===== config.mk =====
export PLATFORM = ihp-sg13g2
export DESIGN_NAME = coin_input_conditioner
export DESIGN_NICKNAME = d
export VERILOG_FILES = /design/src/rtl/coin_input_conditioner.sv
export SDC_FILE = /design/constraint.sdc
export NUM_CORES = 1
export LEC_CHECK = 0
export BUFFER_PORTS_ARGS = -buffer_cell sg13g2_buf_1
export CAP_MARGIN = 20
export CORE_ASPECT_RATIO = 1.2
export CORE_UTILIZATION = 35
export CTS_CLUSTER_DIAMETER = 150
export CTS_CLUSTER_SIZE = 5
export DETAILED_ROUTE_END_ITERATION = 7
export SYNTH_ARGS = -nofsm -noshare
export SYNTH_HDL_FRONTEND = slang
export SYNTH_SLANG_ARGS = --single-unit

===== constraint.sdc =====
create_clock -name clk -period 2 [get_ports clk]
set_input_delay 0.2 -clock clk [delete_from_list [all_inputs] [get_ports clk]]
set_output_delay 0.2 -clock clk [all_outputs]
set_load 0.01 [all_outputs]

===== src/rtl/coin_input_conditioner.sv =====
// Conditions four bouncy coin/selection buttons into single-cycle, spaced event pulses.
// Path per input: 2-flop sync -> debounce -> pending flag -> fixed-priority arbiter with gap timer.
module coin_input_conditioner #(
  parameter int unsigned DEBOUNCE_CYCLES = 50000,
  parameter int unsigned GAP_CYCLES      = 2
) (
  input  logic clk,
  input  logic resetN,
  input  logic joltRaw,
  input  logic buzzWaterRaw,
  input  logic nickelRaw,
  input  logic dimeRaw,
  output logic jolt,
  output logic buzzWater,
  output logic nickel,
  output logic dime,
  output logic busy
);

  localparam logic [15:0] CntMax  = 16'(DEBOUNCE_CYCLES - 1);
  localparam logic [3:0]  GapLoad = 4'(GAP_CYCLES);

  // Bit order doubles as arbitration priority: 0 = dime (highest) .. 3 = buzzWater.
  logic [3:0]  rawVec;
  logic [3:0]  sync1Q, sync2Q;
  logic [3:0]  stableQ, stableD;
  logic [3:0]  rise;
  logic [3:0]  pendingQ, pendingD;
  logic [3:0]  agedQ, agedD;
  logic [3:0]  grant;
  logic [3:0]  pulseQ;
  logic [15:0] cntQ [4];
  logic [15:0] cntD [4];
  logic [3:0]  gapQ, gapD;
  logic        busyQ, busyD;

  assign rawVec = {buzzWaterRaw, joltRaw, nickelRaw, dimeRaw};

  always_comb begin
    for (int i = 0; i < 4; i++) begin
      stableD[i] = stableQ[i];
      cntD[i]    = '0;
      if (sync2Q[i] != stableQ[i]) begin
        if (cntQ[i] == CntMax) begin
          stableD[i] = sync2Q[i];
        end else begin
          cntD[i] = cntQ[i] + 16'd1;
        end
      end
    end
  end

  assign rise = stableD & ~stableQ;

  // Only flags that have been pending for a full cycle (aged) compete, so a flag set on a
  // firing edge waits for the next arbitration opportunity.
  always_comb begin
    grant = '0;
    gapD  = gapQ;
    if (gapQ == 4'd0) begin
      if (agedQ[0]) begin
        grant = 4'b0001;
      end else if (agedQ[1]) begin
        grant = 4'b0010;
      end else if (agedQ[2]) begin
        grant = 4'b0100;
      end else if (agedQ[3]) begin
        grant = 4'b1000;
      end
      if (grant != 4'd0) begin
        gapD = GapLoad;
      end
    end else begin
      gapD = gapQ - 4'd1;
    end
  end

  assign pendingD = (pendingQ & ~grant) | rise;
  assign agedD    = pendingQ & pendingD & ~grant;
  assign busyD    = (|pendingQ) | (gapQ != 4'd0);

  always_ff @(posedge clk) begin
    if (!resetN) begin
      sync1Q   <= '0;
      sync2Q   <= '0;
      stableQ  <= '0;
      pendingQ <= '0;
      agedQ    <= '0;
      pulseQ   <= '0;
      gapQ     <= '0;
      busyQ    <= 1'b0;
      for (int i = 0; i < 4; i++) begin
        cntQ[i] <= '0;
      end
    end else begin
      sync1Q   <= rawVec;
      sync2Q   <= sync1Q;
      stableQ  <= stableD;
      pendingQ <= pendingD;
      agedQ    <= agedD;
      pulseQ   <= grant;
      gapQ     <= gapD;
      busyQ    <= busyD;
      for (int i = 0; i < 4; i++) begin
        cntQ[i] <= cntD[i];
      end
    end
  end

  assign dime      = pulseQ[0];
  assign nickel    = pulseQ[1];
  assign jolt      = pulseQ[2];
  assign buzzWater = pulseQ[3];
  assign busy      = busyQ;

endmodule


# After elaboration in Yosys (flattened, before gate mapping)
# Memories as Yosys holds them, arrays and structs flattened.
# Index checks and enable logic that the tools add are counted.
# Widths: inputs -> output; s select.
[op_classes]
n_addsub = 5
n_mul = 0
div = 0
order_cmp = 0
eq_ne = 9
shifts = 0
n_mux = 30
bitwise_logic = 12
reduce_logical = 4
[ops]
columns = ["op", "count"]
rows = [
  ["$mux 16", 12],
  ["$add 16x1->16 const B", 4],
  ["$eq 16x16->1 const B", 4],
  ["$mux 4", 8],
  ["$and 4x4->4", 4],
  ["$mux 1", 10],
  ["$not 4->4", 2],
  ["$reduce_bool 4->1", 2],
  ["$or 1x1->1", 5],
  ["$logic_not 4->1", 1],
  ["$ne 1x1->1", 4],
  ["$or 4x4->4", 1],
  ["$reduce_or 4->1", 1],
  ["$sub 4x1->4 const B", 1],
  ["$ne 2x1->1 const B", 1],
]
[word_totals]
ff_bits = 29
latchBits = 0
ram_bits = 64
mem_bits_ro = 0
input_bits = 6
output_inout_bits = 5
elab_cells = 69
mem_count = 1
[mem_list]
columns = ["memory", "words", "word_bits", "rd", "rd_clocked_by_memory_dff", "write_ports", "line_no", "source"]
rows = [
  ["cntQ", 4, 16, 4, 0, 4, "32", "logic [15:0] cntQ [4];"],
]

# Depth between registers and ports, before layout
# Gate-level depths: netlist of run 1.
[depth]
depth_word = 11
ltp_mapped = 8
mapped_depth_nobuf = 4

# Worst setup path after synthesis of run 1
# OpenSTA, ideal clock, no wires.
[synth_timing]
path_type = "register to register"
start = "mem cntQ[0][0]"
end = "mem cntQ[0][11]"
setup_time_ns = 0.119
arrival_time_ns = 1.070
required_ns = 1.881
setup_slack_ns = 0.811
path_stages_with_launch = 8
n_path_buf = 3
period_less_slack_ns = 1.189
path_cell_list = "dfrbpq_1 -> buf_8 -> and4_1 -> buf_8 -> nand4_1 -> o21ai_1 -> buf_8 -> nor2_2"
[synth_lines]
columns = ["element", "line_no"]
rows = [
  ["start, declared", "32"],
]

==> reports/metrics.yaml, run 1 <==
crit_fanout: 8
yosysSeqAreaShare_pct: 55.9
stdcell_area_sq_um: 9470
ys_ff_latch: 93
final_layout_size_suffix_gt1_share_pct: 4.96
grt_first_pass_wirelength_um: 17300
pwr-share-comb_pct: 2.3
hold_viol_final: 0
clkPwrFrac_pct: 39.4
n_fill_cell: 1376
core_sq_um: 22500
wl_um: 10200
grt_usage_pct: 4.21
fmax_mhz: 663
fin_skew_ps: 5.29
rsz0062_at_grt: "false"
hold_buffers: 0
fin_nets: 569
p_per_area_nw_per_um2: 465
diodes: 0
viasPerCell: 5.33
drc: 0
path_class: "flip-flop to flip-flop"
synth_ff_type: "dfrbpq_1"
drv_fanout: 1
synth_area_sq_um: 8160
p_int_mw: 3.78
ir_drop_mv: 3.13
arrival_ps: 1680
grt_max_degree: 17
cts_setup_buffers: 0
cts_made_buffers: 17
ant_nets: 0
slew_headroom_pct: 79.1
start_kind: "flip-flop"
cts_max_level: 4
clock_sinks: 93
place.gp.congestion: 0.456
cts_tree: "done"
final_cell_mix: "dfrbpq_1 (93), tiehi (93), nor2_1 (71)"
max-cap-violations: 0
grt_pass1_vias: 3044
cts-resized-gates: 0
dieHeight_um: 202
synth_warnings: 1
p_leak_nw: 853
p_seq_share_pct: 58.3
ys_types: 28
hpwlAfterDp_um: 7660
place_ws_ps: 499
drtIter0Drc: 131
tightest_slew_ps: 524
crit_path_end_kind: "flip-flop"
wl_per_cell_um: 18.1
p_sw_mw: 0.622
cts-root-buf: "buf_8"
required_ps: 2180
num_vias: 3005
grt_antenna_before_repair: 0
fin_crit_ps: 1510
violations: "fanout limit"
place_area_sq_um: 8710
status: "complete, but fails checks"
io_buffers: 10
pin_count: 11
cts_max_path_buffers: 2
utilization_pct: 42.0
area_growth_pct: 16.1
maxSlewViolCount: 0
synthesis.instances: 457
tap_cells: 0
netSwitchingFraction_pct: 14.1
hp-class: "input pin to flip-flop"
insertion_delay_ps: 300
syn_area_per_cell_sq_um: 17.8
layout_setup_ws_ps: 493
die_x_um: 174
fin_tns_setup_ps: 0
dieArea_sq_um: 35300
whs_ps: 51.7
initial_core_util_pct: 36.2
grt_overflow_total: 0
drt-pass1-iter-count: 4
num_rows: 43
setup_viol: 0
finalCritPeriodShare_pct: 75.4
clk_pin_slew_ps: 30
## cell families after synthesis
kind of cell              Yosys count  synth area share (%)
AOI/OAI and AO/OA                  25                  2.87
xor gates and xnor gates           64                  11.4
buffers and inverters              47                  4.81
DFF                                93                  55.9
other                               1                0.0890
and+or+nand+nor                   227                  25.0
## sequential cells by signal (all words and copies together) (netlist names)
| register | count |
|---|---|
| busy | 1 |
| cntQ | 64 |
| pendingQ | 4 |
| sync2Q | 4 |
| stableQ | 4 |
| gapQ | 4 |
| pulseQ | 4 |
| agedQ | 4 |
| sync1Q | 4 |
## synthesized netlist by cell type, types with 6 or more instances
cell type / count / area, sq um
nand2_1: 25 / 181
nand4_1: 22 / 240
buf_1: 17 / 123
dfrbpq_1: 93 / 4560
nor4_1: 26 / 283
nor3_1: 16 / 145
o21ai_1: 11 / 99.8
nor2b_1: 6 / 54.4
and2_1: 12 / 109
nand3_1: 18 / 163
buf_2: 9 / 81.6
a21oi_1: 12 / 109
xnor2_1: 49 / 711
inv_1: 17 / 92.5
or2_1: 7 / 63.5
nor2_2: 10 / 109
nor2_1: 71 / 515
xor2_1: 15 / 218
## layer usage
metal	track usage, %	vias up	wire (um)
Metal4	0	0	120
Metal1	-	1720	-
Metal2	11.4	1255	6080
Metal3	6.04	30	4010
Metal5	0	-	0
## metrics by stage
stage	instances	power [mW]
final	564	4.41
after global routing	564	4.53
after CTS	564	4.45
after detailed placement	544	2.69
after global placement	544	2.69
after floorplan	549	2.67
## power by group through the flow
| stage | clock network (mW) | logic [mW] | registers [mW] |
|---|---|---|---|
| 2_1_floorplan | 0 | 0.0804 | 2.59 |
| 5_1_grt | 1.84 | 0.118 | 2.57 |
| 3_5_place_dp | 0 | 0.100 | 2.59 |
| 6_report | 1.74 | 0.102 | 2.57 |
| 3_3_place_gp | 0 | 0.0981 | 2.59 |
| 4_1_cts | 1.78 | 0.100 | 2.57 |
## final timing paths
path                                  from           to  slack [ps]  cells after the start
worst max-delay path            cntQ[1][0]  cntQ[1][15]         490                      5
worst min-delay path               joltRaw    sync1Q[2]          50                      2
worst max register to register  cntQ[1][0]  cntQ[1][15]         490                      5
worst min register to register   sync1Q[0]    sync2Q[0]         260                      1
## final cells by class
class / instances / area (sq um) / area share [%]
Clock inverter: 3 / 16.3 / 0.172
Multi-Input combinational cell: 316 / 3200 / 33.8
Clock buffer: 17 / 749 / 7.91
Sequential cell: 93 / 4560 / 48.1
Timing Repair Buffer: 25 / 181 / 1.92
Inverter: 17 / 92.5 / 0.977
Tie cell: 93 / 675 / 7.13
## worst max-delay path: stages, from the launching register on
cell	delay, ps
dfrbpq_1	220
nand4_1	290
nor4_1	360
a21o_1	280
buf_1	180
nor2_1	70
No activity file was read; power rests on OpenSTA's default activity.
==> run 2, diff against run 1 <==
==> constraint.sdc (replaced) <==
create_clock -name clk -period 1.3 [get_ports clk]
set_input_delay 0.13 -clock clk [delete_from_list [all_inputs] [get_ports clk]]
set_output_delay 0.13 -clock clk [all_outputs]
set_load 0.01 [all_outputs]
==> run 2 against run 1 <==
  * The flow still finishes with violations (fanout limit)
  * Non-clock buffer count grew 16
  * Utilization grew 0.73 points
  * Hold slack gained 83 ps
  * Sequential share of layout area shrank 0.82 points
  * Die area is the same
==> reports/metrics.yaml, run 2 (same netlist as run 1, synthesis figures left out) <==
stdcell_area_sq_um: 9640  # +1.7%
cts-root-buf: "buf_8"
fin_nets: 585  # +2.8%
largest_register: "cntQ"
num_vias: 3059  # +1.8%
hp-class: "input pin to flip-flop"
worstHoldPathCells: 3  # +1
num_rows: 43  # unchanged
clock_sinks: 93  # unchanged
crit_path_end_kind: "flip-flop"
wl_um: 10300  # +1.2%
p_leak_nw: 845  # -0.85%
drtIter0Drc: 185  # +41%
fin_tns_setup_ps: 0  # unchanged
arrival_ps: 1350  # -330 ps
path_class: "flip-flop to flip-flop"
dp.cells: 556  # +2.2%
final_cell_mix: "dfrbpq_1 (93), tiehi (93), nor2_1 (71)"
ant_nets: 0  # unchanged
grt_max_degree: 17  # unchanged
core_sq_um: 22500  # unchanged
place.gp.congestion: 0.459  # +0.55%
fin_crit_ps: 1170  # -336 ps
cts_max_level: 4  # unchanged
maxSlewViolCount: 0  # unchanged
status: "complete, but fails checks"
pin_count: 11  # unchanged
cts_made_buffers: 17  # unchanged
insertion_delay_ps: 300  # about the same
grt_overflow_total: 0  # unchanged
drc: 0  # unchanged
slew_headroom_pct: 89.7  # +11 points
grt_pass1_vias: 3183  # +4.6%
die_x_um: 174  # unchanged
rsz0062_at_grt: "false"
r2r.worst_path.cells: 6  # +1
required_ps: 1480  # -700 ps
io_buffers: 10  # unchanged
finalNonFillerCells: 580  # +2.8%
start_kind: "flip-flop"
grt_first_pass_wirelength_um: 17700  # +2.4%
fmax_mhz: 854  # +29%
utilization_pct: 42.7  # +0.73 points
diodes: 0  # unchanged
viasPerCell: 5.27  # -1.0%
fin_skew_ps: 5.16  # -0.133 ps
hpwlAfterDp_um: 7730  # +1.0%
wl_per_cell_um: 17.8  # -1.6%
place_area_sq_um: 8790  # +1.0%
dieHeight_um: 202  # unchanged
drv_fanout: 1  # unchanged
dieArea_sq_um: 35300  # unchanged
p_per_area_nw_per_um2: 705  # +52%
hold_viol_final: 0  # unchanged
cts_setup_buffers: 0  # unchanged
crit_fanout: 7  # -1
area_growth_pct: 18.2
largest_reg_flops: 64  # unchanged
violations: "fanout limit"
max-cap-violations: 0  # unchanged
whs_ps: 135  # +82.9 ps
tightest_slew_ps: 257  # -266 ps
grt_usage_pct: 4.27  # +0.053 points
tap_cells: 0  # unchanged
finalCritPeriodShare_pct: 90.1  # +15 points
initial_core_util_pct: 36.2  # unchanged
setup_viol: 0  # unchanged
drt-pass1-iter-count: 4  # unchanged
cts_tree: "done"
grt_antenna_before_repair: 0  # unchanged
final_layout_size_suffix_gt1_share_pct: 5.17  # +0.21 points
cts_max_path_buffers: 2  # unchanged
clk_pin_slew_ps: 30  # about the same
ir_drop_mv: 5.93  # +89%
-- run 2: worst max-delay path, cell delays in order, from the launching register on --
cell,delay [ps]
dfrbpq_1,220
nand4_1,180
buf_1,170
buf_1,110
nor4_1,200
xnor2_1,140
nor2_1,40
-- run 2: layout make-up --
type | count | area, sq um
Tie cell | 93 | 675
Fill cell | 1365 | 12900
Inverter | 17 | 92.5
Sequential cell | 93 | 4560
Timing Repair Buffer | 41 | 336
Clock buffer | 17 | 749
Multi-Input combinational cell | 316 | 3210
Clock inverter | 3 | 16.3
-- run 2: final timing paths --
| kind | from | end | slack (ps) |
|---|---|---|---|
| worst min register to register | sync1Q[3] | sync2Q[3] | 250 |
| worst max register to register | cntQ[3][2] | cntQ[3][14] | 130 |
| worst min-delay path | resetN | agedQ[2] | 130 |
| worst max-delay path | cntQ[3][2] | cntQ[3][14] | 130 |
-- run 2: stage by stage --
step	total power, mW	setup slack (ps)
6_report	6.79	129
5_1_grt	7.00	17.7
4_1_cts	6.86	120
3_5_place_dp	4.14	121
3_3_place_gp	4.14	159
2_1_floorplan	4.11	111
-- run 2: layer usage --
layer   part of all wire, %  vias up  track usage [%]  routed length [um]
Metal5                    0        -                0                   0
Metal4                  1.8        0           0.0635                 187
Metal3                   40       36             6.20                4150
Metal2                   58     1277             11.4                5990
Metal1                    -     1746                -                   -
-- run 2: repair_timing --
item | in CTS | in global routing
hold buffers | 4 | 0
resized for setup | 0 | 2
endpoints found under the hold margin | 4 | 0
setup endpoints to repair | 0 | 13
-- run 2: report_power, final --
group	switching (mW)	total, mW	internal, mW
logic	0.109	0.166	0.0570
registers	0.0229	3.95	3.93
clock network	0.827	2.67	1.85
total	0.959	6.79	5.83
==> run 3, diff against run 2 <==
--- a/config.mk
+++ b/config.mk
@@ -12,6 +12,8 @@
 export CTS_CLUSTER_DIAMETER = 150
 export CTS_CLUSTER_SIZE = 5
 export DETAILED_ROUTE_END_ITERATION = 7
+export PLACE_DENSITY = 0.53
+export SLEW_MARGIN = 20
 export SYNTH_ARGS = -nofsm -noshare
 export SYNTH_HDL_FRONTEND = slang
 export SYNTH_SLANG_ARGS = --single-unit
==> constraint.sdc (replaced) <==
create_clock -name clk -period 1.5 [get_ports clk]
set_input_delay 0.15 -clock clk [delete_from_list [all_inputs] [get_ports clk]]
set_output_delay 0.15 -clock clk [all_outputs]
set_load 0.01 [all_outputs]
==> run 3 against run 2 <==
  * The run still ends with fanout limit unresolved
  * Register-to-register slack better by 60 ps
  * Hold slack worse by 120 ps
  * Non-clock buffer count down 7
  * First-iteration DRC count down 32%
  * Clock skew about the same
  * Global-route usage down 0.061 points
  * Total power down 13%
  * Critical endpoint is now cntQ[0][14]
  * Largest cell class unchanged
==> reports/metrics.yaml, run 3 (same netlist as run 1, synthesis figures left out) <==
crit_path_start: "cntQ[0][0]"
cts-root-buf: "buf_8"
drv_fanout: 1  # unchanged
p_int_mw: 5.05  # -13%
cts_made_buffers: 17  # unchanged
hpwlAfterDp_um: 7510  # -2.9%
cts_max_path_buffers: 2  # unchanged
max-cap-violations: 0  # unchanged
crit_fanout: 8  # +1
die_x_um: 174  # unchanged
diodes: 0  # unchanged
maxSlewViolCount: 0  # unchanged
fin_tns_setup_ps: 0  # unchanged
drtIter0Drc: 125  # -32%
path_class: "flip-flop to flip-flop"
dieArea_sq_um: 35300  # unchanged
hp-class: "input pin to flip-flop"
rsz0062_at_grt: "false"
grt_overflow_total: 0  # unchanged
ant_nets: 0  # unchanged
clkPwrFrac_pct: 39.5  # about the same
grt_max_degree: 17  # unchanged
required_ps: 1680  # +200 ps
utilization_pct: 42.5  # -0.24 points
grt_pass1_vias: 3164  # -0.60%
ir_drop_mv: 23.7  # +300%
viasPerCell: 5.30  # +0.43%
wl_per_cell_um: 17.6  # -1.1%
final_cell_mix: "dfrbpq_1 (93), tiehi (93), nor2_1 (71)"
finalCritPeriodShare_pct: 87.5  # -2.6 points
p_seq_share_pct: 58.1  # about the same
slew_headroom_pct: 85.1  # -4.6 points
worstPathCellList: "and4_1 -> nand4_1 -> o21ai_1 -> buf_8 -> nor2_2"
metal4_length_um: 41  # -78%
num_rows: 43  # unchanged
hold_viol_final: 0  # unchanged
fin_nets: 578  # -1.2%
status: "complete, but fails checks"
crit_path_end_kind: "flip-flop"
r2r.worst_path.cells: 5  # -1
drc: 0  # unchanged
pin_count: 11  # unchanged
grt_usage_pct: 4.20  # -0.061 points
cpPeakStageDelay_ps: 350  # +130 ps
clk_pin_slew_ps: 30  # about the same
netSwitchingFraction_pct: 14.2  # +0.12 points
dieHeight_um: 202  # unchanged
final_layout_size_suffix_gt1_share_pct: 5.58  # +0.41 points
crit_slowest_cell: "o21ai_1"
setup_viol: 0  # unchanged
fmax_mhz: 762  # -11%
place.gp.congestion: 0.458  # -0.11%
grt_first_pass_wirelength_um: 17400  # -2.1%
n_fill_cell: 1378  # +0.95%
fin_crit_ps: 1310  # +141 ps
insertion_delay_ps: 290  # about the same
io_buffers: 10  # unchanged
crit_end: "cntQ[0][14]"
metal3WireLength_um: 4250  # +2.4%
initial_core_util_pct: 36.2  # unchanged
p_per_area_nw_per_um2: 615  # -13%
start_kind: "flip-flop"
reg2reg_slack_ps: 190  # +60 ps
tightest_slew_ps: 373  # +116 ps
drt-pass1-iter-count: 4  # unchanged
pwr-share-comb_pct: 2.4  # about the same
cts_tree: "done"
worst_r2r_endpoint: "cntQ[0][14]"
metal2_length_um: 5790  # -3.3%
fin_skew_ps: 4.94  # -0.219 ps
tap_cells: 0  # unchanged
largest_reg_flops: 64  # unchanged
wl_um: 10100  # -2.3%
violations: "fanout limit"
reg2reg_from: "cntQ[0][0]"
core_sq_um: 22500  # unchanged
area_growth_pct: 17.5
largest_register: "cntQ"
grt_antenna_before_repair: 0  # unchanged
clock_sinks: 93  # unchanged
arrival_ps: 1490  # +140 ps
num_vias: 3035  # -0.78%
p_sw_mw: 0.839  # -13%
cts_max_level: 4  # unchanged
p_leak_nw: 845  # about the same
-- run 3: worst min-delay path by stage --
stage,from,end,slack (ps),depth (start not counted)
final,joltRaw,sync1Q[2],10,2
after global routing,joltRaw,sync1Q[2],6,2
after CTS,joltRaw,sync1Q[2],1,2
after detailed placement,sync1Q[0],sync2Q[0],250,1
after global placement,sync1Q[3],sync2Q[3],250,1
after floorplan,dimeRaw,sync1Q[0],240,1
-- run 3: worst max-delay path: cells and delay by family (launching register included) --
kind	cells	cell delay, ps
AND/OR/NAND/NOR	3	420
AO/OA/AOI/OAI	1	350
flip-flops	1	240
buffers and inverters	1	190
-- run 3: timing repair --
action / CTS / global route
hold endpoints to repair: 2 / 0
hold buffers: 2 / 0
setup buffers: 0 / 0
resized for setup: 0 / 0
-- run 3: power by group through the flow --
stage                     clock network (mW)  registers (mW)  logic (mW)
after floorplan                            0            3.45       0.107
after global placement                     0            3.45       0.137
after detailed placement                   0            3.45       0.137
after CTS                               2.39            3.42       0.141
after global routing                    2.48            3.43       0.168
final                                   2.33            3.42       0.141
-- run 3: per-layer routing --
layer,track usage [%],share of wire [%]
Metal2,10.9,57
Metal3,6.41,42
Metal4,0,0.41
Metal5,0,0
-- run 3: stage by stage --
stage	hold WS, ps	instance area, sq um	worst slack (ps)	std cells	power (mW)
2_1_floorplan	241	8820	311	549	3.56
3_3_place_gp	252	8780	219	551	3.59
3_5_place_dp	253	8780	205	551	3.59
4_1_cts	1.46	9580	189	573	5.96
5_1_grt	6.03	9580	82.6	573	6.08
6_report	10.7	9580	188	573	5.89
-- run 3: final cells by class --
cell class / instances / area (sq um) / area share [%]
tie cells: 93 / 675 / 7.04
clock inverters: 3 / 16.3 / 0.170
repair buffers: 34 / 292 / 3.05
inverters: 17 / 92.5 / 0.966
clock buffers: 17 / 749 / 7.82
flip-flops and latches: 93 / 4560 / 47.5
multi-input cells: 316 / 3200 / 33.4
